This design was run with modified .lib files in place of the original ASAP7 PDK's. Gate delays, capacitances and power were changed (see the excerpt below), so these are not the results of the original ASAP7. The PDK's .lef, .gds and wire RC files are unchanged.

## config.mk

```make
export PLATFORM = asap7
export DESIGN_NAME = muldiv_unit
export DESIGN_NICKNAME = d
export VERILOG_FILES = /design/src/rtl/muldiv_unit.sv
export SDC_FILE = /design/constraint.sdc
export NUM_CORES = 1
export LEC_CHECK = 0
export BC_NLDM_LIB_FILES = /design/modified/asap7sc7p5t_AO_RVT_FF_nldm_211120.lib /design/modified/asap7sc7p5t_INVBUF_RVT_FF_nldm_220122.lib /design/modified/asap7sc7p5t_OA_RVT_FF_nldm_211120.lib /design/modified/asap7sc7p5t_SIMPLE_RVT_FF_nldm_211120.lib /design/modified/asap7sc7p5t_SEQ_RVT_FF_nldm_220123.lib
export BUFFER_PORTS_ARGS = -buffer_cell BUFx2_ASAP7_75t_R
export CAP_MARGIN = 0
export CELL_PAD_IN_SITES_DETAIL_PLACEMENT = 0
export CELL_PAD_IN_SITES_GLOBAL_PLACEMENT = 1
export CORE_UTILIZATION = 40
export CORNER = BC
export CTS_BUF_LIST = BUFx8_ASAP7_75t_R
export DETAILED_ROUTE_END_ITERATION = 10
export GPL_TIMING_DRIVEN = 0
export PLACE_DENSITY = 0.71
export SLEW_MARGIN = 20
export SYNTH_ARGS = -nofsm -noshare
export SYNTH_HDL_FRONTEND = slang
export SYNTH_SLANG_ARGS = --single-unit
```

## constraint.sdc

```tcl
# times in ps, capacitances in fF
create_clock -name clk -period 1730 [get_ports clk]
set_input_delay 86.5 -clock clk [delete_from_list [all_inputs] [get_ports clk]]
set_output_delay 86.5 -clock clk [all_outputs]
set_load 2 [all_outputs]
```

## src/rtl/muldiv_unit.sv

```systemverilog
// Multi-cycle multiply/divide unit with HI/LO result registers.
// Shift-add multiplier and restoring divider on operand magnitudes, sign fix-up in a final cycle.
module muldiv_unit #(
  parameter int unsigned WIDTH = 32,
  parameter int unsigned CNT_W = $clog2(WIDTH)
) (
  input  logic             clk,
  input  logic             rst,
  input  logic             start,
  input  logic [1:0]       op,
  input  logic [WIDTH-1:0] a,
  input  logic [WIDTH-1:0] b,
  input  logic             hi_we,
  input  logic             lo_we,
  input  logic [WIDTH-1:0] wdata,
  output logic             busy,
  output logic             done,
  output logic             dz,
  output logic [WIDTH-1:0] hi,
  output logic [WIDTH-1:0] lo
);

  typedef enum logic [1:0] {StIdle, StCalc, StFix} state_e;

  state_e               state_q, state_d;
  logic                 div_q, div_d;
  logic [WIDTH-1:0]     a_q, a_d;
  logic [WIDTH-1:0]     b_q, b_d;
  logic [WIDTH-1:0]     ma_q, ma_d;
  logic [WIDTH-1:0]     mb_q, mb_d;
  logic                 sgn_pq_q, sgn_pq_d;
  logic                 sgn_r_q, sgn_r_d;
  logic [CNT_W-1:0]     cnt_q, cnt_d;
  logic [2*WIDTH-1:0]   prod_q, prod_d;
  logic [WIDTH-1:0]     rem_q, rem_d;
  logic [WIDTH-1:0]     hi_q, hi_d;
  logic [WIDTH-1:0]     lo_q, lo_d;
  logic                 dz_q, dz_d;
  logic                 busy_q, busy_d;
  logic                 done_q, done_d;

  logic                 signed_in;
  logic [WIDTH-1:0]     ma_in, mb_in;
  logic [WIDTH:0]       msum;
  logic [WIDTH:0]       rem_sh;
  logic                 rem_ge;
  logic [WIDTH-1:0]     rem_sub;
  logic [2*WIDTH-1:0]   prod_f;
  logic [WIDTH-1:0]     quo_f, rem_f;

  assign signed_in = ~op[0];
  assign ma_in     = (signed_in && a[WIDTH-1]) ? -a : a;
  assign mb_in     = (signed_in && b[WIDTH-1]) ? -b : b;

  // Multiply: prod holds {partial sum, remaining multiplier bits}.
  assign msum = {1'b0, prod_q[2*WIDTH-1:WIDTH]} + {1'b0, (prod_q[0] ? ma_q : '0)};

  // Divide: prod[WIDTH-1:0] shifts dividend bits out and quotient bits in.
  assign rem_sh  = {rem_q, prod_q[WIDTH-1]};
  assign rem_ge  = rem_sh >= {1'b0, mb_q};
  assign rem_sub = WIDTH'(rem_sh - {1'b0, mb_q});

  assign prod_f = sgn_pq_q ? -prod_q : prod_q;
  assign quo_f  = sgn_pq_q ? -prod_q[WIDTH-1:0] : prod_q[WIDTH-1:0];
  assign rem_f  = sgn_r_q ? -rem_q : rem_q;

  always_comb begin
    state_d  = state_q;
    div_d    = div_q;
    a_d      = a_q;
    b_d      = b_q;
    ma_d     = ma_q;
    mb_d     = mb_q;
    sgn_pq_d = sgn_pq_q;
    sgn_r_d  = sgn_r_q;
    cnt_d    = cnt_q;
    prod_d   = prod_q;
    rem_d    = rem_q;
    hi_d     = hi_q;
    lo_d     = lo_q;
    dz_d     = dz_q;
    busy_d   = busy_q;
    done_d   = 1'b0;

    unique case (state_q)
      StIdle: begin
        if (hi_we) hi_d = wdata;
        if (lo_we) lo_d = wdata;
        if (start) begin
          div_d    = op[1];
          a_d      = a;
          b_d      = b;
          ma_d     = ma_in;
          mb_d     = mb_in;
          sgn_pq_d = signed_in & (a[WIDTH-1] ^ b[WIDTH-1]);
          sgn_r_d  = signed_in & a[WIDTH-1];
          cnt_d    = '0;
          dz_d     = 1'b0;
          prod_d   = {{WIDTH{1'b0}}, (op[1] ? ma_in : mb_in)};
          rem_d    = '0;
          busy_d   = 1'b1;
          state_d  = StCalc;
        end
      end
      StCalc: begin
        if (div_q) begin
          rem_d              = rem_ge ? rem_sub : rem_sh[WIDTH-1:0];
          prod_d[WIDTH-1:0]  = {prod_q[WIDTH-2:0], rem_ge};
        end else begin
          prod_d = {msum, prod_q[WIDTH-1:1]};
        end
        cnt_d = cnt_q + CNT_W'(1);
        if (cnt_q == CNT_W'(WIDTH - 1)) state_d = StFix;
      end
      StFix: begin
        if (div_q) begin
          if (b_q == '0) begin
            dz_d = 1'b1;
            lo_d = '1;
            hi_d = a_q;
          end else begin
            lo_d = quo_f;
            hi_d = rem_f;
          end
        end else begin
          {hi_d, lo_d} = prod_f;
        end
        done_d  = 1'b1;
        busy_d  = 1'b0;
        state_d = StIdle;
      end
      default: state_d = StIdle;
    endcase
  end

  always_ff @(posedge clk or posedge rst) begin
    if (rst) begin
      state_q  <= StIdle;
      div_q    <= 1'b0;
      a_q      <= '0;
      b_q      <= '0;
      ma_q     <= '0;
      mb_q     <= '0;
      sgn_pq_q <= 1'b0;
      sgn_r_q  <= 1'b0;
      cnt_q    <= '0;
      prod_q   <= '0;
      rem_q    <= '0;
      hi_q     <= '0;
      lo_q     <= '0;
      dz_q     <= 1'b0;
      busy_q   <= 1'b0;
      done_q   <= 1'b0;
    end else begin
      state_q  <= state_d;
      div_q    <= div_d;
      a_q      <= a_d;
      b_q      <= b_d;
      ma_q     <= ma_d;
      mb_q     <= mb_d;
      sgn_pq_q <= sgn_pq_d;
      sgn_r_q  <= sgn_r_d;
      cnt_q    <= cnt_d;
      prod_q   <= prod_d;
      rem_q    <= rem_d;
      hi_q     <= hi_d;
      lo_q     <= lo_d;
      dz_q     <= dz_d;
      busy_q   <= busy_d;
      done_q   <= done_d;
    end
  end

  assign busy = busy_q;
  assign done = done_q;
  assign dz   = dz_q;
  assign hi   = hi_q;
  assign lo   = lo_q;

endmodule

```

## asap7_excerpts/config.mk

```make
# From asap7/config.mk (excerpt)
# The design's config.mk overrides what is set with ?=.
export DONT_USE_CELLS          = *x1p*_ASAP7* *xp*_ASAP7*
export DONT_USE_CELLS          += SDF* ICG*
export IO_PLACER_H             ?= M4
export IO_PLACER_V             ?= M5
export MIN_ROUTING_LAYER       ?= M2
export MIN_CLK_ROUTING_LAYER   ?= M4
export MAX_ROUTING_LAYER       ?= M7
```

## asap7_excerpts/tech.lef

```lef
# From asap7/lef/asap7_tech_1x_201209.lef (excerpt)
LAYER M2
  TYPE ROUTING ;
  DIRECTION HORIZONTAL ;
  WIDTH 0.018 ;
  PITCH 0.045 0.036 ;
END M2
LAYER M3
  TYPE ROUTING ;
  DIRECTION VERTICAL ;
  PITCH 0.036 ;
  WIDTH 0.018 ;
END M3
LAYER M4
  TYPE ROUTING ;
  DIRECTION HORIZONTAL ;
  PITCH 0.048 ;
  WIDTH 0.024 ;
END M4
LAYER M5
  TYPE ROUTING ;
  DIRECTION VERTICAL ;
  PITCH 0.048 ;
  WIDTH 0.024 ;
END M5
LAYER M6
  TYPE ROUTING ;
  DIRECTION HORIZONTAL ;
  PITCH 0.064 ;
  WIDTH 0.032 ;
END M6
LAYER M7
  TYPE ROUTING ;
  DIRECTION VERTICAL ;
  PITCH 0.064 ;
  WIDTH 0.032 ;
  TYPE ROUTING ;
  DIRECTION VERTICAL ;
END M7
# From asap7/lef/asap7sc7p5t_28_R_1x_220121a.lef (excerpt)
SITE asap7sc7p5t
  CLASS CORE ;
  SIZE 0.054 BY 0.270 ;
END asap7sc7p5t
```

## asap7_excerpts/setRC.tcl

```tcl
# From asap7/setRC.tcl (excerpt)
# kohm/um and fF/um, for estimates until the routed wires are extracted.
set_layer_rc -layer M2 -resistance 4.62311E-02 -capacitance 1.84542E-01
set_layer_rc -layer M3 -resistance 3.63251E-02 -capacitance 1.53955E-01
set_layer_rc -layer M4 -resistance 2.03083E-02 -capacitance 1.89434E-01
set_layer_rc -layer M5 -resistance 1.93005E-02 -capacitance 1.71593E-01
set_layer_rc -layer M6 -resistance 1.18619E-02 -capacitance 1.76146E-01
set_layer_rc -layer M7 -resistance 1.25311E-02 -capacitance 1.47030E-01
set_wire_rc -signal -resistance 3.23151E-02 -capacitance 1.73323E-01
set_wire_rc -clock -resistance 5.13971E-02 -capacitance 1.44549E-01
```

## asap7_excerpts/modified/cells.lib

```liberty
/* modified .lib: these are not the original PDK's values */
/* Excerpt of the modified library that the flow read. Cells: for some kinds of gate, the type with
   the most total area after synthesis of run 1. Some cells of the worst setup path after layout of
   run 1 are included. Delay tables are given for some arcs of that path, cut to the rows and
   columns near its slews and loads. Where several tables fit an arc's edges, the slowest sets its
   delay; tables that set no delay on this path are left out. Further tables are examples, with
   their first few index points only. Units and nominal conditions, the same in each file, are given
   once. Other cells, attributes and tables are omitted. */
/* /design/modified/asap7sc7p5t_AO_RVT_FF_nldm_211120.lib (modified) */
library (asap7sc7p5t_AO_RVT_FF_nldm_211120) {
  delay_model : table_lookup;
  capacitive_load_unit (1,ff);
  leakage_power_unit : "1pW";
  time_unit : "1ps";
  voltage_unit : "1V";
  nom_voltage : 0.77;
  lu_table_template (delay_template_7x7_x1) {
    variable_1 : input_net_transition;
    variable_2 : total_output_net_capacitance;
  }
  cell (AO21x1_ASAP7_75t_R) {
    area : 0.08748;
    leakage_power () {
      value : 52.4897;
    }
    pin (Y) {
      direction : output;
      function : "(A1 * A2) + (B)";
    }
    pin (A1) {
      direction : input;
      capacitance : 0.582808;
    }
    pin (A2) {
      direction : input;
      capacitance : 0.596123;
    }
    pin (B) {
      direction : input;
      capacitance : 0.596395;
    }
  }
  cell (AO221x1_ASAP7_75t_R) {
    area : 0.1458;
    pin (Y) {
      direction : output;
      function : "(A1 * A2) + (B1 * B2) + (C)";
      timing () {
        related_pin : "A1";
        timing_sense : positive_unate;
        timing_type : combinational;
        when : "(A2 * !B1 * !B2 * !C)";
        cell_rise (delay_template_7x7_x1) {
          index_1 ("10, 20");
          index_2 ("0.72, 1.44");
          values ( \
            "21.2331, 23.7897", \
            "24.2668, 26.8135" \
          );
        }
      }
    }
    pin (A1) {
      direction : input;
      capacitance : 0.492934;
    }
    pin (A2) {
      direction : input;
      capacitance : 0.460799;
    }
    pin (B1) {
      direction : input;
      capacitance : 0.536209;
    }
    pin (B2) {
      direction : input;
      capacitance : 0.505331;
    }
    pin (C) {
      direction : input;
      capacitance : 0.502347;
    }
  }
}
/* /design/modified/asap7sc7p5t_INVBUF_RVT_FF_nldm_220122.lib (modified) */
library (asap7sc7p5t_INVBUF_RVT_FF_nldm_211120) {
  lu_table_template (delay_template_7x7_x1) {
    variable_1 : input_net_transition;
    variable_2 : total_output_net_capacitance;
  }
  cell (BUFx2_ASAP7_75t_R) {
    area : 0.0729;
    leakage_power () {
      value : 72.1922;
    }
    pin (Y) {
      direction : output;
      function : "A";
    }
    pin (A) {
      direction : input;
      capacitance : 0.542419;
    }
  }
  cell (BUFx6f_ASAP7_75t_R) {
    area : 0.1458;
    pin (Y) {
      direction : output;
      function : "A";
      timing () {
        related_pin : "A";
        timing_sense : positive_unate;
        timing_type : combinational;
        cell_fall (delay_template_7x7_x1) {
          index_1 ("10, 20, 40, 80");
          index_2 ("5.76, 11.52");
          values ( \
            "21.1276, 25.0205", \
            "25.4994, 29.3209", \
            "31.8519, 35.8507", \
            "40.796, 45.0965" \
          );
        }
      }
    }
    pin (A) {
      direction : input;
      capacitance : 1.25317;
    }
  }
  cell (INVx1_ASAP7_75t_R) {
    area : 0.04374;
    leakage_power () {
      value : 34.8993;
    }
    pin (Y) {
      direction : output;
      function : "!A";
      timing () {
        related_pin : "A";
        timing_sense : negative_unate;
        timing_type : combinational;
        cell_rise (delay_template_7x7_x1) {
          index_1 ("5, 10");
          index_2 ("0.72, 1.44, 2.88");
          values ( \
            "5.25102, 7.24765, 11.1574", \
            "6.74533, 8.94786, 12.84" \
          );
        }
      }
    }
    pin (A) {
      direction : input;
      capacitance : 0.690553;
    }
  }
}
/* /design/modified/asap7sc7p5t_OA_RVT_FF_nldm_211120.lib (modified) */
library (asap7sc7p5t_OA_RVT_FF_nldm_211120) {
  lu_table_template (delay_template_7x7_x1) {
    variable_1 : input_net_transition;
    variable_2 : total_output_net_capacitance;
  }
  power_lut_template (power_template_7x7_x1) {
    variable_1 : input_transition_time;
    variable_2 : total_output_net_capacitance;
  }
  cell (OA211x2_ASAP7_75t_R) {
    area : 0.11664;
    pin (Y) {
      direction : output;
      function : "(A1 * B * C) + (A2 * B * C)";
      timing () {
        related_pin : "A1";
        timing_sense : positive_unate;
        timing_type : combinational;
        cell_rise (delay_template_7x7_x1) {
          index_1 ("20, 40");
          index_2 ("1.44, 2.88");
          values ( \
            "32.9169, 36.916", \
            "39.202, 43.2566" \
          );
        }
      }
    }
    pin (A1) {
      direction : input;
      capacitance : 0.362581;
    }
    pin (A2) {
      direction : input;
      capacitance : 0.382181;
    }
    pin (B) {
      direction : input;
      capacitance : 0.292801;
    }
    pin (C) {
      direction : input;
      capacitance : 0.299665;
    }
  }
  cell (OA21x2_ASAP7_75t_R) {
    area : 0.10206;
    leakage_power () {
      value : 101.818;
    }
    pin (Y) {
      direction : output;
      function : "(A1 * B) + (A2 * B)";
      internal_power () {
        related_pin : "B";
        when : "(!A1 * A2)";
        rise_power (power_template_7x7_x1) {
          index_1 ("5, 10, 20");
          index_2 ("1.44, 2.88, 5.76");
          values ( \
            "0.252054, 0.263718, 0.276717", \
            "0.245205, 0.256095, 0.269784", \
            "0.239684, 0.247477, 0.252277" \
          );
        }
      }
    }
    pin (A1) {
      direction : input;
      capacitance : 0.414299;
    }
    pin (A2) {
      direction : input;
      capacitance : 0.434488;
    }
    pin (B) {
      direction : input;
      capacitance : 0.426335;
    }
  }
}
/* /design/modified/asap7sc7p5t_SIMPLE_RVT_FF_nldm_211120.lib (modified) */
library (asap7sc7p5t_SIMPLE_RVT_FF_nldm_250407) {
  lu_table_template (delay_template_7x7) {
    variable_1 : input_net_transition;
    variable_2 : total_output_net_capacitance;
  }
  power_lut_template (power_template_7x7) {
    variable_1 : input_transition_time;
    variable_2 : total_output_net_capacitance;
  }
  cell (AND2x2_ASAP7_75t_R) {
    area : 0.08748;
    cell_leakage_power : 101.442;
    leakage_power () {
      value : 101.442;
    }
    pin (Y) {
      direction : output;
      function : "(A * B)";
    }
    pin (A) {
      direction : input;
      capacitance : 0.435456;
    }
    pin (B) {
      direction : input;
      capacitance : 0.444298;
    }
  }
  cell (AND5x1_ASAP7_75t_R) {
    area : 0.11664;
    pin (Y) {
      direction : output;
      function : "(A * B * C * D * E)";
      timing () {
        related_pin : "B";
        timing_sense : positive_unate;
        timing_type : combinational;
        cell_rise (delay_template_7x7) {
          index_1 ("10, 20, 40");
          index_2 ("5.76, 11.52");
          values ( \
            "60.9747, 84.3786", \
            "63.9037, 87.3273", \
            "69.2829, 92.8049" \
          );
        }
      }
    }
    pin (A) {
      direction : input;
      capacitance : 0.435651;
    }
    pin (B) {
      direction : input;
      capacitance : 0.4012;
    }
    pin (C) {
      direction : input;
      capacitance : 0.400112;
    }
    pin (D) {
      direction : input;
      capacitance : 0.399864;
    }
    pin (E) {
      direction : input;
      capacitance : 0.431512;
    }
  }
  cell (FAx1_ASAP7_75t_R) {
    area : 0.20412;
    pin (CON) {
      direction : output;
      function : "(!A * !B) + (!A * !CI) + (!B * !CI)";
      timing () {
        related_pin : "CI";
        timing_sense : negative_unate;
        timing_type : combinational;
        when : "(!A * B)";
        cell_rise (delay_template_7x7) {
          index_1 ("10, 20, 40");
          index_2 ("1.44, 2.88, 5.76, 11.52");
          values ( \
            "31.9728, 44.9363, 70.407, 120.943", \
            "37.1819, 50.1588, 75.7226, 126.411", \
            "47.2049, 60.9537, 86.5293, 137.308" \
          );
        }
      }
    }
    pin (SN) {
      direction : output;
      function : "(A * B * !CI) + (A * !B * CI) + (!A * B * CI) + (!A * !B * !CI)";
    }
    pin (A) {
      direction : input;
      capacitance : 2.02285;
    }
    pin (B) {
      direction : input;
      capacitance : 2.21956;
    }
    pin (CI) {
      direction : input;
      capacitance : 1.63478;
    }
  }
  cell (MAJx2_ASAP7_75t_R) {
    area : 0.13122;
    cell_leakage_power : 140.326;
    leakage_power () {
      value : 140.326;
    }
    pin (Y) {
      direction : output;
      function : "(A * B) + (A * C) + (B * C)";
    }
    pin (A) {
      direction : input;
      capacitance : 0.653488;
    }
    pin (B) {
      direction : input;
      capacitance : 1.23819;
    }
    pin (C) {
      direction : input;
      capacitance : 1.06629;
    }
  }
  cell (NAND2x1_ASAP7_75t_R) {
    area : 0.08748;
    cell_leakage_power : 66.4507;
    leakage_power () {
      value : 66.4507;
    }
    pin (Y) {
      direction : output;
      function : "(!A) + (!B)";
      timing () {
        related_pin : "A";
        timing_sense : negative_unate;
        timing_type : combinational;
        cell_rise (delay_template_7x7) {
          index_1 ("5, 10");
          index_2 ("0.72, 1.44");
          values ( \
            "10.0814, 12.6844", \
            "12.2122, 14.8307" \
          );
        }
      }
    }
    pin (A) {
      direction : input;
      capacitance : 1.0574;
    }
    pin (B) {
      direction : input;
      capacitance : 1.05894;
    }
  }
  cell (NOR2x1_ASAP7_75t_R) {
    area : 0.08748;
    cell_leakage_power : 45.4142;
    leakage_power () {
      value : 45.4142;
    }
    pin (Y) {
      direction : output;
      function : "(!A * !B)";
      timing () {
        related_pin : "A";
        timing_sense : negative_unate;
        timing_type : combinational;
        cell_rise (delay_template_7x7) {
          index_1 ("5, 10");
          index_2 ("0.72, 1.44, 2.88");
          values ( \
            "11.395, 14.5675, 20.7726", \
            "13.4417, 16.7155, 22.9517" \
          );
        }
      }
    }
    pin (A) {
      direction : input;
      capacitance : 0.958707;
    }
    pin (B) {
      direction : input;
      capacitance : 0.971687;
    }
  }
  cell (OR2x2_ASAP7_75t_R) {
    area : 0.08748;
    pin (Y) {
      direction : output;
      function : "(A) + (B)";
      timing () {
        related_pin : "B";
        timing_sense : positive_unate;
        timing_type : combinational;
        cell_fall (delay_template_7x7) {
          index_1 ("40, 80");
          index_2 ("1.44, 2.88, 5.76");
          values ( \
            "23.0738, 25.3732, 29.181", \
            "28.8662, 31.2812, 35.1824" \
          );
        }
      }
    }
    pin (A) {
      direction : input;
      capacitance : 0.378919;
    }
    pin (B) {
      direction : input;
      capacitance : 0.377548;
    }
  }
  cell (OR3x1_ASAP7_75t_R) {
    area : 0.08748;
    cell_leakage_power : 60.4296;
    leakage_power () {
      value : 60.4296;
    }
    pin (Y) {
      direction : output;
      function : "(A) + (B) + (C)";
    }
    pin (A) {
      direction : input;
      capacitance : 0.431439;
    }
    pin (B) {
      direction : input;
      capacitance : 0.404703;
    }
    pin (C) {
      direction : input;
      capacitance : 0.426537;
    }
  }
  cell (TIEHIx1_ASAP7_75t_R) {
    area : 0.04374;
    cell_leakage_power : 0.622689;
    leakage_power () {
      value : 0.622689;
    }
    pin (H) {
      direction : output;
      function : "1";
    }
  }
  cell (XNOR2x2_ASAP7_75t_R) {
    area : 0.16038;
    cell_leakage_power : 97.25;
    leakage_power () {
      value : 97.25;
    }
    pin (Y) {
      direction : output;
      function : "(A * B) + (!A * !B)";
      timing () {
        related_pin : "B";
        timing_sense : negative_unate;
        timing_type : combinational;
        when : "!A";
        cell_fall (delay_template_7x7) {
          index_1 ("10, 20");
          index_2 ("1.44, 2.88");
          values ( \
            "23.9569, 26.3652", \
            "25.7335, 28.143" \
          );
        }
      }
      internal_power () {
        related_pin : "B";
        rise_power (power_template_7x7) {
          index_1 ("5, 10");
          index_2 ("1.44, 2.88, 5.76");
          values ( \
            "1.35814, 1.37957, 1.39776", \
            "1.34516, 1.36531, 1.38461" \
          );
        }
      }
    }
    pin (A) {
      direction : input;
      capacitance : 0.81168;
    }
    pin (B) {
      direction : input;
      capacitance : 0.760755;
    }
  }
}
/* /design/modified/asap7sc7p5t_SEQ_RVT_FF_nldm_220123.lib (modified) */
library (asap7sc7p5t_SEQ_RVT_FF_nldm_220123) {
  lu_table_template (delay_template_7x7) {
    variable_1 : input_net_transition;
    variable_2 : total_output_net_capacitance;
  }
  power_lut_template (passive_power_template_7x1) {
    variable_1 : input_transition_time;
  }
  cell (DFFASRHQNx1_ASAP7_75t_R) {
    area : 0.37908;
    leakage_power () {
      value : 204.018;
    }
    pin (QN) {
      direction : output;
      function : "IQN";
      timing () {
        related_pin : "CLK";
        timing_sense : non_unate;
        timing_type : rising_edge;
        cell_fall (delay_template_7x7) {
          index_1 ("10, 20");
          index_2 ("0.72, 1.44");
          values ( \
            "51.3737, 56.6702", \
            "55.1567, 60.4448" \
          );
        }
      }
    }
    pin (CLK) {
      direction : input;
      capacitance : 0.39749;
      internal_power () {
        when : "(!D * !RESETN * !SETN * !QN)";
        rise_power (passive_power_template_7x1) {
          index_1 ("5, 10, 20");
          values ( \
            "0.371295, 0.365923, 0.360719" \
          );
        }
      }
    }
    pin (D) {
      direction : input;
      capacitance : 0.492509;
    }
    pin (RESETN) {
      direction : input;
      capacitance : 0.634298;
    }
    pin (SETN) {
      direction : input;
      capacitance : 0.919923;
    }
    ff (IQN,IQNN) {
      clear : "!SETN";
      clocked_on : "CLK";
      next_state : "!D";
      preset : "!RESETN";
    }
  }
}
```

Results with the modified .lib:
# Word-level counts from Yosys, hierarchy flattened
# Index checks and enable logic that the tools add are counted.
classes:
  add_sub_neg: 8
  bitwise_logic: 4
  eq_ne: 11
  n_reduce_logical: 15
  n_mux: 35
  magnitude_cmp: 1
ops:
  columns: ["operator", "count"]
  rows:
  - ["$mux 32", 17]
  - ["$pmux 32 s2", 3]
  - ["$mux 64", 2]
  - ["$neg 32->32", 4]
  - ["$pmux 64 s2", 1]
  - ["$neg 64->64", 1]
  - ["$add 32x32->33", 1]
  - ["$ge 33x32->1", 1]
  - ["$logic_not 32->1", 1]
  - ["$sub 32x32->32", 1]
  - ["$ne 2x2->1 const B", 8]
  - ["$reduce_and 2->1", 6]
  - ["$pmux 5 s2", 1]
  - ["$reduce_and 3->1", 2]
  - ["$add 5x1->5 const B", 1]
  - ["$eq 5x5->1 const B", 1]
  - ["$mux 1", 5]
  - ["$mux 5", 1]
  - ["$mux 2", 2]
  - ["$pmux 1 s2", 2]
  - ["$pmux 2 s2", 1]
  - ["$reduce_and 4->1", 1]
  - ["$reduce_bool 2->1", 2]
  - ["$and 1x1->1", 2]
  - ["other kinds (6)", 7]
word_totals:
  elab_cells: 91
  ff_bits: 301
  output_inout_bits: 67

# Depth between registers and ports, before layout
# Gate-level depths: netlist of run 1.
logic_depth:
  ltp_word: 6
  mapped_depth: 17

# Least setup slack after synthesis of run 1
# Ideal clock, no wire load.
synth_timing:
  kind: "register -> register"
  start: "register prod_q[0]"
  end: "register prod_q[61]"
  synth_period_minus_slack_ps: 599.6
  path_stages_with_launch: 18
  setup_ps: 23.1
  path_slack_ps: 1130.4
  arrival_time_ps: 576.5
  required_time_ps: 1706.9
  path_cell_list: "DFFASRHQNx1 -> BUFx6f -> BUFx2 -> BUFx2 -> BUFx2 -> BUFx2 -> OR2x2 -> BUFx2 -> FAx1 -> OA211x2 -> OAI21x1 -> OA211x2 -> OAI21x1 -> AND5x1 -> OA211x2 -> AO221x1 -> XNOR2x2 -> OAI22x1"
synth_between:
  elab_chain_cells: 4
synth_rtl:
  columns: ["element", "line_no", "source"]
  rows:
  - ["start, declared", "34", "logic [2*WIDTH-1:0] prod_q, prod_d;"]
  - ["start signal, assigned", "164", "prod_q <= prod_d;"]
  - ["$mux 32", "56", "assign msum = {1'b0, prod_q[2*WIDTH-1:WIDTH]} + {1'b0, (prod_q[0] ? ma_q : '0)};"]
  - ["$add 32x32->33", "56", null]
  - ["$mux 32", "106", "if (div_q) begin"]
  - ["$pmux 64 s2", "85", "unique case (state_q)"]
# No other way between the ends. The select of a mux whose other input is x is not followed.
# A chain may end at the register's enable or synchronous reset.

# Worst setup path in the final report of run 1
# Same ends and word-level chain as after synthesis.

# Use of the excerpt's cells after synthesis of run 1
synth_cells_by_type:
  columns: ["cell_type", "count", "total_area_um2"]
  rows:
  - ["DFFASRHQNx1", 299, 113.345]
  - ["XNOR2x2", 243, 38.972]
  - ["OA21x2", 245, 25.005]
  - ["BUFx2", 330, 24.057]
  - ["AO21x1", 257, 22.482]
  - ["NAND2x1", 207, 18.108]
  - ["AND2x2", 148, 12.947]
  - ["OA211x2", 111, 12.947]
  - ["NOR2x1", 126, 11.022]
  - ["OR3x1", 109, 9.535]
  - ["INVx1", 211, 9.229]
  - ["OR2x2", 80, 6.998]
  - ["AO221x1", 39, 5.686]
  - ["MAJx2", 33, 4.330]
  - ["AND5x1", 12, 1.400]
  - ["BUFx6f", 3, 0.437]
  - ["FAx1", 2, 0.408]
  - ["TIEHIx1", 1, 0.044]
  - ["types not in the excerpt (28)", 449, 55.900]
  - ["total", 2905, 372.854]

# Cell delays on the worst setup path of the routed design of run 1
# With extracted wires. A load is pins plus wire; the timer also models wire resistance, so a delay can differ from the table's value at that load.
layout_path_start:
  kind: "register -> register"
  launch_clock_arrival_ps: 96.0
layout_path_arcs:
  columns: ["cell_type", "pins", "edges", "input_wire_delay_ps", "in_slew_ps", "fanout", "output_load_fF", "cell_delay_ps"]
  rows:
  - ["DFFASRHQNx1", "CLK to QN", "rise to fall", 0.0, 15.2, 1, 1.27, 57.3]
  - ["BUFx6f", "A to Y", "fall to fall", 0.0, 24.1, 10, 10.98, 28.9]
  - ["BUFx2", "A to Y", "fall to fall", 1.4, 20.9, 10, 10.92, 40.1]
  - ["BUFx2", "A to Y", "fall to fall", 4.0, 48.6, 10, 11.42, 52.1]
  - ["BUFx2", "A to Y", "fall to fall", 1.2, 47.7, 10, 12.72, 52.2]
  - ["BUFx2", "A to Y", "fall to fall", 6.2, 56.9, 10, 14.26, 56.5]
  - ["OR2x2", "B to Y", "fall to fall", 8.5, 64.8, 1, 0.55, 25.2]
  - ["BUFx2", "A to Y", "fall to fall", 0.0, 7.1, 1, 1.67, 20.3]
  - ["FAx1", "CI to CON", "fall to rise", 0.1, 10.7, 4, 3.26, 48.6]
  - ["OA211x2", "A2 to Y", "rise to rise", 0.3, 98.0, 1, 0.95, 46.4]
  - ["OAI21x1", "A1 to Y", "rise to fall", 0.1, 14.9, 2, 1.13, 11.2]
  - ["OA211x2", "C to Y", "fall to fall", 0.2, 18.4, 3, 2.75, 47.5]
  - ["OAI21x1", "A1 to Y", "fall to rise", 0.5, 20.6, 3, 3.36, 26.8]
  - ["AND5x1", "B to Y", "rise to rise", 0.8, 38.0, 2, 2.16, 54.0]
  - ["OA211x2", "A1 to Y", "rise to rise", 0.3, 30.4, 2, 2.20, 38.2]
  - ["AO221x1", "A1 to Y", "rise to rise", 0.4, 18.0, 1, 0.89, 24.2]
  - ["XNOR2x2", "B to Y", "rise to fall", 0.1, 10.6, 1, 0.95, 23.2]
  - ["OAI22x1", "B1 to Y", "fall to rise", 0.1, 6.7, 1, 0.67, 13.1]
layout_capture:
  arrival_time_ps: 786.2
  required_time_ps: 1807.6
  path_slack_ps: 1021.4

Results with the modified .lib:
==> flow_metrics.py, run 1 <==
metrics = {
    "grt": {
        "grt_start_max_net_pins": 57,
        "grt_usage": 0.138,
        "grt_pass1_wl_um": 17700,
        "overflow": 0,
        "grt_pass1_vias": 26500,
    },
    "timing": {
        "rsz0062_at_grt": "no",
        "setup_ws_ps": 1021,
        "min_period_ps": 709,
        "clock.fmax_mhz": 1410,
        "finClkSkew_ps": 8.16,
        "worst_pin_slew_ps": 103,
        "setup_violations": 0,
        "slew_violations": 0,
        "maxSlewHeadroom": 0.679,
        "hold_viol": 0,
        "finalCritPeriodShare": 0.410,
        "tns_ps": 0,
    },
    "clocking": {
        "clkLatencyLatePin_ps": 99,
        "cts_tree": "built",
        "cts_sinks": 299,
        "cts_resized": 0,
        "htree_levels": 2,
        "cts_root_buf": "BUFx8",
        "cts_max_path_buffers": 3,
        "path_clk_slew_ps": 15,
        "numCtsBuffers": 39,
    },
    "floorplan": {
        "io_pins": 170,
        "fp.coreArea_um2": 921,
        "dieWidth_um": 32.5,
        "die_area_mm2": 0.00106,
        "num_rows": 112,
        "start_util": 0.405,
        "die_h_um": 32.5,
    },
    "logic_synthesis": {
        "yosys.area.top_type": "DFFASRHQNx1",
        "synth_async_sr_flop_share": 1.00,
        "ys_types": 46,
        "syn_inst": 2905,
        "syn_area_per_cell_um2": 0.128,
        "ys_warn_count": 1,
        "ys_top_cells_by_area": "DFFASRHQNx1 30%, XNOR2x2 10%, OA21x2 6.7%",
        "ys.flop_type": "DFFASRHQNx1",
        "synth_top_area_frac": 0.304,
        "ys_seq_area_frac": 0.304,
        "synth-seq-cells": 299,
        "synth_area_um2": 373,
    },
    "placement": {
        "place_congestion": 0.657,
        "hpwlAfterDp_um": 10100,
        "dp_slack_ps": 1028,
        "port_buffers": 167,
        "placed_area_um2": 408,
    },
    "run_status": {
        "status": "completed",
    },
    "finish": {
        "fin_area_um2": 418,
        "final_common_cell": "BUFx2",
        "drive_gt1_frac": 0.442,
        "antenna_cells": 0,
        "final_cell_mix": "498 x BUFx2, 299 x DFFASRHQNx1, 299 x TIEHIx1, 257 x AO21x1, 245 x OA21x2",
        "n_fill_cell": 4940,
        "area_delta_synth_final_pct": 12.0,
        "nets": 3523,
    },
    "route": {
        "drcViolationCount": 0,
        "drtIter0Drc": 855,
        "wl_per_cell_um": 3.38,
        "ant_nets": 0,
        "via_per_inst": 8.35,
        "vias": 31100,
        "drt-total-wl_um": 12600,
        "drt-pass1-iter-count": 5,
    },
    "critical_path": {
        "r2r_cells": 17,
        "worstSetupPathType": "flop to flop",
        "r2r_end": "prod_q[61]$_DFFE_PP0P_",
        "startpoint_type": "flop",
        "arrival_ps": 786,
        "crit_path_max_fanout": 10,
        "rrSetupSlack_ps": 1021,
        "r2r_start": "prod_q[0]$_DFFE_PP0P_",
        "endpoint_kind": "flop",
        "cp.required_ps": 1808,
    },
    "min_path": {
        "min_path_type": "input port to flop",
        "holdPathEnd": "hi[24]$_DFFE_PP0P_",
        "hold_path_depth": 3,
        "min_from": "wdata[24]",
    },
    "power_and_ir_drop": {
        "power_density_mw_per_mm2": 5530,
        "peakVddDrop_v": 0.00114,
        "power.leakage_nw": 212,
        "fin_total_pwr_mw": 2.31,
    },
    "job": {
        "maxCapViolCount": 0,
    },
}
-- metal layers --
layer,global-route usage,routed length (um)
M2,0.325,4640
M3,0.270,5860
M4,0.0532,1710
M5,0.0285,380
M6,0,7
M7,0,0
-- logic make-up (layout without fill, tap and decap cells) --
logic type,Yosys count,after routing,synth area share
simple gates,866,866,0.214
compound gates,869,869,0.254
xor+xnor,288,288,0.124
other cells,1,299,0.000117
fa+ha+maj,35,35,0.0127
buf+inv,547,790,0.0912
flops,299,299,0.304
-- cells in the mapped netlist, types with 7 or more instances --
master       number
OA21x2          245
AO31x2            7
OAI21x1          38
XNOR2x2         243
NAND3x1          13
NOR2x1          126
NAND2x1         207
AND4x1           61
AO221x1          39
AO32x1           65
AND5x1           12
AND2x2          148
XOR2x2           44
OA211x2         111
OR4x1            31
AO22x1           11
AND3x1           61
OAI22x1          10
AOI21x1          39
OR5x1             8
MAJx2            33
OA22x2           26
INVx1           211
DFFASRHQNx1     299
BUFx2           330
OR3x1           109
OR2x2            80
AO21x1          257
-- power by group --
| group | switching, mW | leakage [nW] | internal, mW | total [mW] |
|---|---|---|---|---|
| sequential | 0.130 | 37.6 | 0.483 | 0.613 |
| clock | 0.0937 | 6.53 | 0.0914 | 0.185 |
| combinational | 0.640 | 168 | 0.871 | 1.51 |
-- timing repair --
item                                   in CTS  in global routing
setup buffers                               0                  0
setup endpoints to repair                   0                  0
hold buffers                                1                  0
endpoints found under the hold margin      13                  0
-- area by class of cell --
type | instances | area (um^2) | area share
Buffer | 336 | 24.8 | 0.0593
Tap cell | 281 | 8.19 | 0.0196
Sequential cell | 299 | 113 | 0.271
Timing Repair Buffer | 174 | 14.2 | 0.0339
Inverter | 211 | 9.26 | 0.0222
Clock inverter | 22 | 1.14 | 0.00272
Multi-Input combinational cell | 2058 | 225 | 0.540
Tie cell | 299 | 13.1 | 0.0313
Clock buffer | 47 | 8.22 | 0.0197
-- worst max-delay path: stages, from the launching register on --
cell         delay [ps]
DFFASRHQNx1          57
BUFx6f               29
BUFx2                40
BUFx2                52
BUFx2                52
BUFx2                57
OR2x2                25
BUFx2                20
FAx1                 49
OA211x2              46
OAI21x1              11
OA211x2              48
OAI21x1              27
AND5x1               54
OA211x2              38
AO221x1              24
XNOR2x2              23
OAI22x1              13
-- worst max path at each step --
stage,from,to,slack [ps],depth (start not counted)
after floorplan,prod_q[0]$_DFFE_PP0P_,prod_q[61]$_DFFE_PP0P_,1130,17
after global placement,rst,ma_q[13]$_DFFE_PP0P_,999,2
after detailed placement,prod_q[0]$_DFFE_PP0P_,prod_q[61]$_DFFE_PP0P_,1028,17
after CTS,prod_q[0]$_DFFE_PP0P_,prod_q[61]$_DFFE_PP0P_,1030,17
after global routing,prod_q[0]$_DFFE_PP0P_,prod_q[61]$_DFFE_PP0P_,1006,17
final,prod_q[0]$_DFFE_PP0P_,prod_q[61]$_DFFE_PP0P_,1021,17
-- metrics by stage --
step,utilization,hold slack [ps],instances
floorplan,-,47.5,3203
global placement,0.441,52.1,3651
detailed placement,0.443,52.9,3657
CTS,0.453,1.28,3727
global route,0.453,2.80,3727
finish,0.453,7.13,3727
-- registers in the layout, indices dropped and copies added, names as in the netlist, 2 cells and up --
signal / flops
hi: 32
state_q: 2
prod_q: 64
ma_q: 31
lo: 32
cnt_q: 5
b_q: 32
rem_q: 32
a_q: 32
mb_q: 31
(Power assumes the default switching activity.)
==> run 2: changes to the inputs <==
Clock period 1730 ps to 740 ps, I/O delays scaled along.
Results with the modified .lib:
==> flow_metrics.py, run 2 (synthesis results as in run 1) <==
metrics = {
    "run_status": {
        "status": "completed",
    },
    "grt": {
        "overflow": 0,
        "grt_pass1_wl_um": 18100,
        "grt_pass1_vias": 27500,
        "grt_usage": 0.142,
        "grt_start_max_net_pins": 57,
    },
    "critical_path": {
        "cp.required_ps": 817,
        "cpMostUsedCell": "BUFx2",
        "slowest_stage": "DFFASRHQNx1",
        "startpoint_type": "flop",
        "critPathMaxStageDelay_ps": 57,
        "crit_path_max_fanout": 10,
        "r2r_start": "prod_q[0]$_DFFE_PP0P_",
        "arrival_ps": 786,
        "path_cells": "BUFx6f, BUFx2, BUFx2, BUFx2, BUFx2, OR2x2, BUFx2, FAx1, OA211x2, OAI21x1, OA211x2, OAI21x1, AND5x1, OA211x2, AO221x1, XNOR2x2, OAI22x1",
        "crit_start": "prod_q[0]$_DFFE_PP0P_",
        "worstSetupPathType": "flop to flop",
        "endpoint_kind": "flop",
    },
    "placement": {
        "port_buffers": 167,
        "place_congestion": 0.657,
        "hpwlAfterDp_um": 10100,
        "dp.cells": 3657,
    },
    "timing": {
        "clock.fmax_mhz": 1410,
        "setup_violations": 0,
        "min_period_ps": 709,
        "finClkSkew_ps": 8.33,
        "rsz0062_at_grt": "no",
        "slew_violations": 0,
        "hold_viol": 0,
        "finalCritPeriodShare": 0.959,
        "maxSlewHeadroom": 0.549,
        "tns_ps": 0,
        "worst_pin_slew_ps": 144,
    },
    "floorplan": {
        "die_h_um": 32.5,
        "fp.coreArea_um2": 921,
        "dieWidth_um": 32.5,
        "die_area_mm2": 0.00106,
        "start_util": 0.405,
        "io_pins": 170,
        "num_rows": 112,
    },
    "route": {
        "ant_nets": 0,
        "drcViolationCount": 0,
        "drt-pass1-iter-count": 6,
        "drt-total-wl_um": 12900,
        "vias": 32200,
        "via_per_inst": 8.19,
        "wl_per_cell_um": 3.28,
        "drtIter0Drc": 854,
    },
    "clocking": {
        "postCtsSetupBuffers": 0,
        "htree_levels": 2,
        "cts_max_path_buffers": 3,
        "numCtsBuffers": 39,
        "cts_sinks": 299,
        "path_clk_slew_ps": 15,
        "cts_hold_buf": 205,
        "cts_root_buf": "BUFx8",
        "cts_tree": "built",
        "clkLatencyLatePin_ps": 99,
        "cts_resized": 0,
    },
    "power_and_ir_drop": {
        "peakVddDrop_v": 0.00267,
        "power_density_mw_per_mm2": 12500,
        "power.leakage_nw": 219,
    },
    "finish": {
        "drive_gt1_frac": 0.473,
        "n_fill_cell": 4944,
        "final_cell_mix": "702 x BUFx2, 299 x DFFASRHQNx1, 299 x TIEHIx1, 257 x AO21x1, 245 x OA21x2",
        "top_register": "prod_q",
        "final_common_cell": "BUFx2",
        "nets": 3727,
        "stdcell_count": 3931,
        "antenna_cells": 0,
        "largest_register_ffs": 64,
        "area_delta_synth_final_pct": 16.0,
    },
    "job": {
        "maxCapViolCount": 0,
    },
    "min_path": {
        "min_from": "a[14]",
        "min_path_type": "input port to flop",
    },
}
==> run 2: cell count changes in the layout (fill, tap and decap cells not counted) <==
cell   change
BUFx2    +204
==> run 2: area by class of cell <==
cell class	count	area, um^2	share of cell area
multi-input cells	2058	225	0.521
flip-flops and latches	299	113	0.262
repair buffers	378	29.0	0.0671
plain buffers	336	24.8	0.0572
tie cells	299	13.1	0.0302
inverters	211	9.26	0.0214
clock buffers	47	8.22	0.0190
well taps	281	8.19	0.0189
clock inverters	22	1.14	0.00263
==> run 2: path summary, 6_finish.rpt <==
check / to / cells past startpoint / slack (ps)
max reg2reg: prod_q[61]$_DFFE_PP0P_ / 17 / 31
min: a_q[14]$_DFFE_PP0P_ / 4 / 7
min reg2reg: hi[24]$_DFFE_PP0P_ / 1 / 53
max: prod_q[61]$_DFFE_PP0P_ / 17 / 31
min in group asynchronous: mb_q[29]$_DFFE_PP0P_ / 5 / 10
max in group asynchronous: ma_q[12]$_DFFE_PP0P_ / 6 / 626
==> run 2: layer usage <==
layer,global-route usage,routed length [um]
M2,0.334,4730
M3,0.280,6050
M4,0.0503,1750
M5,0.0270,370
M6,0,12
M7,0,0
==> run 2: through the flow <==
step                hold slack (ps)   util  instance area, um^2  power, mW  setup WS, ps
floorplan                      38.0      -                  386       4.36           140
global placement               52.1  0.441                  406       4.93          42.1
detailed placement             52.9  0.443                  408       4.93          38.4
CTS                          0.0589  0.470                  433       5.38          40.0
global route                  0.812  0.470                  433       5.57          16.2
finish                         6.67  0.470                  433       5.42          30.6
==> run 2: power by group <==
group	internal, mW	switching, mW
sequential	1.13	0.305
combinational	2.05	1.50
clock	0.214	0.220
total	3.39	2.03
==> run 2: worst max-delay path, delay by kind of cell (launching register included) <==
family / cells / cell delay, ps
buf+inv: 6 / 252
fa+ha+maj: 1 / 49
compound gates: 7 / 207
flops: 1 / 57
simple gates: 2 / 79
xor+xnor: 1 / 23
==> run 3: changes to the inputs <==
Settings changed: PLACE_DENSITY 0.71 to 0.74.
Clock period 740 ps to 615 ps, I/O delays scaled along.
Results with the modified .lib:
==> flow_metrics.py, run 3 (synthesis results as in run 1) <==
metrics = {
    "run_status": {
        "status": "completed",
    },
    "timing": {
        "hold_viol": 0,
        "rsz0062_at_grt": "no",
        "min_period_ps": 564,
        "setup_violations": 0,
        "clock.fmax_mhz": 1770,
        "finClkSkew_ps": 8.48,
        "finalCritPeriodShare": 0.917,
        "worst_pin_slew_ps": 105,
        "hold_ws_ps": 6.94,
        "tns_ps": 0,
        "maxSlewHeadroom": 0.673,
        "slew_violations": 0,
    },
    "route": {
        "drcViolationCount": 0,
        "drtIter0Drc": 819,
        "wl_per_cell_um": 3.20,
        "via_per_inst": 8.06,
        "drt-pass1-iter-count": 4,
        "drt-total-wl_um": 12700,
        "ant_nets": 0,
        "vias": 31900,
    },
    "finish": {
        "n_fill_cell": 5127,
        "nets": 3750,
        "final_cell_mix": "721 x BUFx2, 299 x DFFASRHQNx1, 299 x TIEHIx1, 257 x AO21x1, 245 x OA21x2",
        "top_register": "prod_q",
        "regArea_um2": 113,
        "area_delta_synth_final_pct": 16.6,
        "multi_input_comb_area_um2": 225,
        "antenna_cells": 0,
        "drive_gt1_frac": 0.477,
        "finalCoreUtilization": 0.472,
        "final_common_cell": "BUFx2",
        "largest_register_ffs": 64,
        "fin_area_um2": 435,
    },
    "floorplan": {
        "start_util": 0.405,
        "dieWidth_um": 32.5,
        "io_pins": 170,
        "die_h_um": 32.5,
        "num_rows": 112,
        "fp.coreArea_um2": 921,
        "die_area_mm2": 0.00106,
    },
    "critical_path": {
        "cp.required_ps": 692,
        "cp_num_buf_inv": 3,
        "path_cells": "BUFx6f, BUFx4f, OR2x2, BUFx2, FAx1, OA211x2, OAI21x1, OA211x2, OAI21x1, AND5x1, OA211x2, AO221x1, XNOR2x2, OAI22x1",
        "cpMostUsedCell": "OA211x2",
        "crit_family": "compound AO/OA/AOI/OAI gates",
        "worstSetupPathType": "flop to flop",
        "startpoint_type": "flop",
        "slowest_stage": "DFFASRHQNx1",
        "endpoint_kind": "flop",
        "arrival_ps": 641,
        "critPathMaxStageDelay_ps": 57,
        "crit_path_max_fanout": 28,
    },
    "job": {
        "maxCapViolCount": 0,
    },
    "clocking": {
        "cts_max_path_buffers": 3,
        "cts_root_buf": "BUFx8",
        "cts_sinks": 299,
        "htree_levels": 2,
        "numCtsBuffers": 40,
        "cts_tree": "built",
        "path_clk_slew_ps": 16,
        "clkLatencyLatePin_ps": 99,
    },
    "power_and_ir_drop": {
        "intPower_mw": 4.09,
        "peakVddDrop_v": 0.00380,
        "p_sw_frac": 0.373,
        "power.leakage_nw": 221,
        "fin_total_pwr_mw": 6.53,
        "seqPwrFrac": 0.265,
        "p_comb_frac": 0.653,
        "p_clk_frac": 0.082,
        "switching_power_mw": 2.44,
        "power_density_mw_per_mm2": 15000,
    },
    "placement": {
        "place_congestion": 0.664,
        "placed_area_um2": 409,
        "port_buffers": 167,
        "hpwlAfterDp_um": 9940,
    },
    "grt": {
        "overflow": 0,
        "grt_usage": 0.138,
        "grt_start_max_net_pins": 55,
        "grt_pass1_vias": 26500,
        "grt_pass1_wl_um": 17700,
    },
    "min_path": {
        "min_path_type": "input port to flop",
    },
}
-- run 3: cell count changes in the layout (fill, tap and decap cells not counted), sizes merged --
cell / before / now
BUF: 761 / 783
INV: 233 / 237
-- run 3: worst min-delay path, stage by stage --
cell    delay [ps]
BUFx2           15
BUFx2           18
BUFx2           18
AO21x1          13
OA21x2          16
AO21x1          13
-- run 3: final timing paths --
| path | cells after the start | endpoint | from | slack [ps] |
|---|---|---|---|---|
| setup / recovery | 14 | prod_q[61]$_DFFE_PP0P_ | prod_q[0]$_DFFE_PP0P_ | 51 |
| hold / removal | 6 | lo[31]$_DFFE_PP0P_ | wdata[31] | 7 |
| setup reg to reg | 14 | prod_q[61]$_DFFE_PP0P_ | prod_q[0]$_DFFE_PP0P_ | 51 |
| hold reg to reg | 1 | hi[11]$_DFFE_PP0P_ | hi[11]$_DFFE_PP0P_ | 55 |
| max in group asynchronous | 10 | prod_q[45]$_DFFE_PP0P_ | rst | 390 |
| min in group asynchronous | 6 | rem_q[27]$_DFFE_PP0P_ | rst | 13 |
-- run 3: per-layer routing --
metal / vias up / track usage / wire length, um
M4: 215 / 0.0497 / 1740
M7: - / 0 / 0
M6: 0 / 0.00128 / 12
M2: 18100 / 0.337 / 4760
M3: 2478 / 0.264 / 5790
M1: 11100 / - / -
M5: 2 / 0.0279 / 367
-- run 3: layout make-up --
type	instances	share of cell area
timing repair buffer	403	0.0716
sequential	299	0.261
buffer	333	0.0566
multi-input combinational	2058	0.519
tap	281	0.0188
clock inverter	26	0.00339
clock buffer	47	0.0189
inverter	211	0.0213
tie	299	0.0301
-- run 3: through the flow --
step | instances | worst slack [ps]
2_1_floorplan | 3203 | 15.4
3_3_place_gp | 3651 | -92.9
3_5_place_dp | 3658 | -77.1
4_1_cts | 3958 | 11.5
5_1_grt | 3957 | 47.4
6_report | 3957 | 51.3
-- run 3: what timing repair did --
item | CTS | global route
pin swaps | 0 | 0
resized for setup | 2 | 1
hold buffers | 229 | 0
setup buffers | 0 | 0
endpoints found under the hold margin | 251 | 0
setup endpoints to repair | 9 | 2
-- run 3: power by group through the flow --
stage,sequential [mW],combinational [mW],clock (mW)
after global placement,1.77,4.16,0
after detailed placement,1.74,4.18,0
after global routing,1.75,4.39,0.564
after floorplan,1.68,3.56,0
final,1.73,4.26,0.532
after CTS,1.72,4.22,0.534
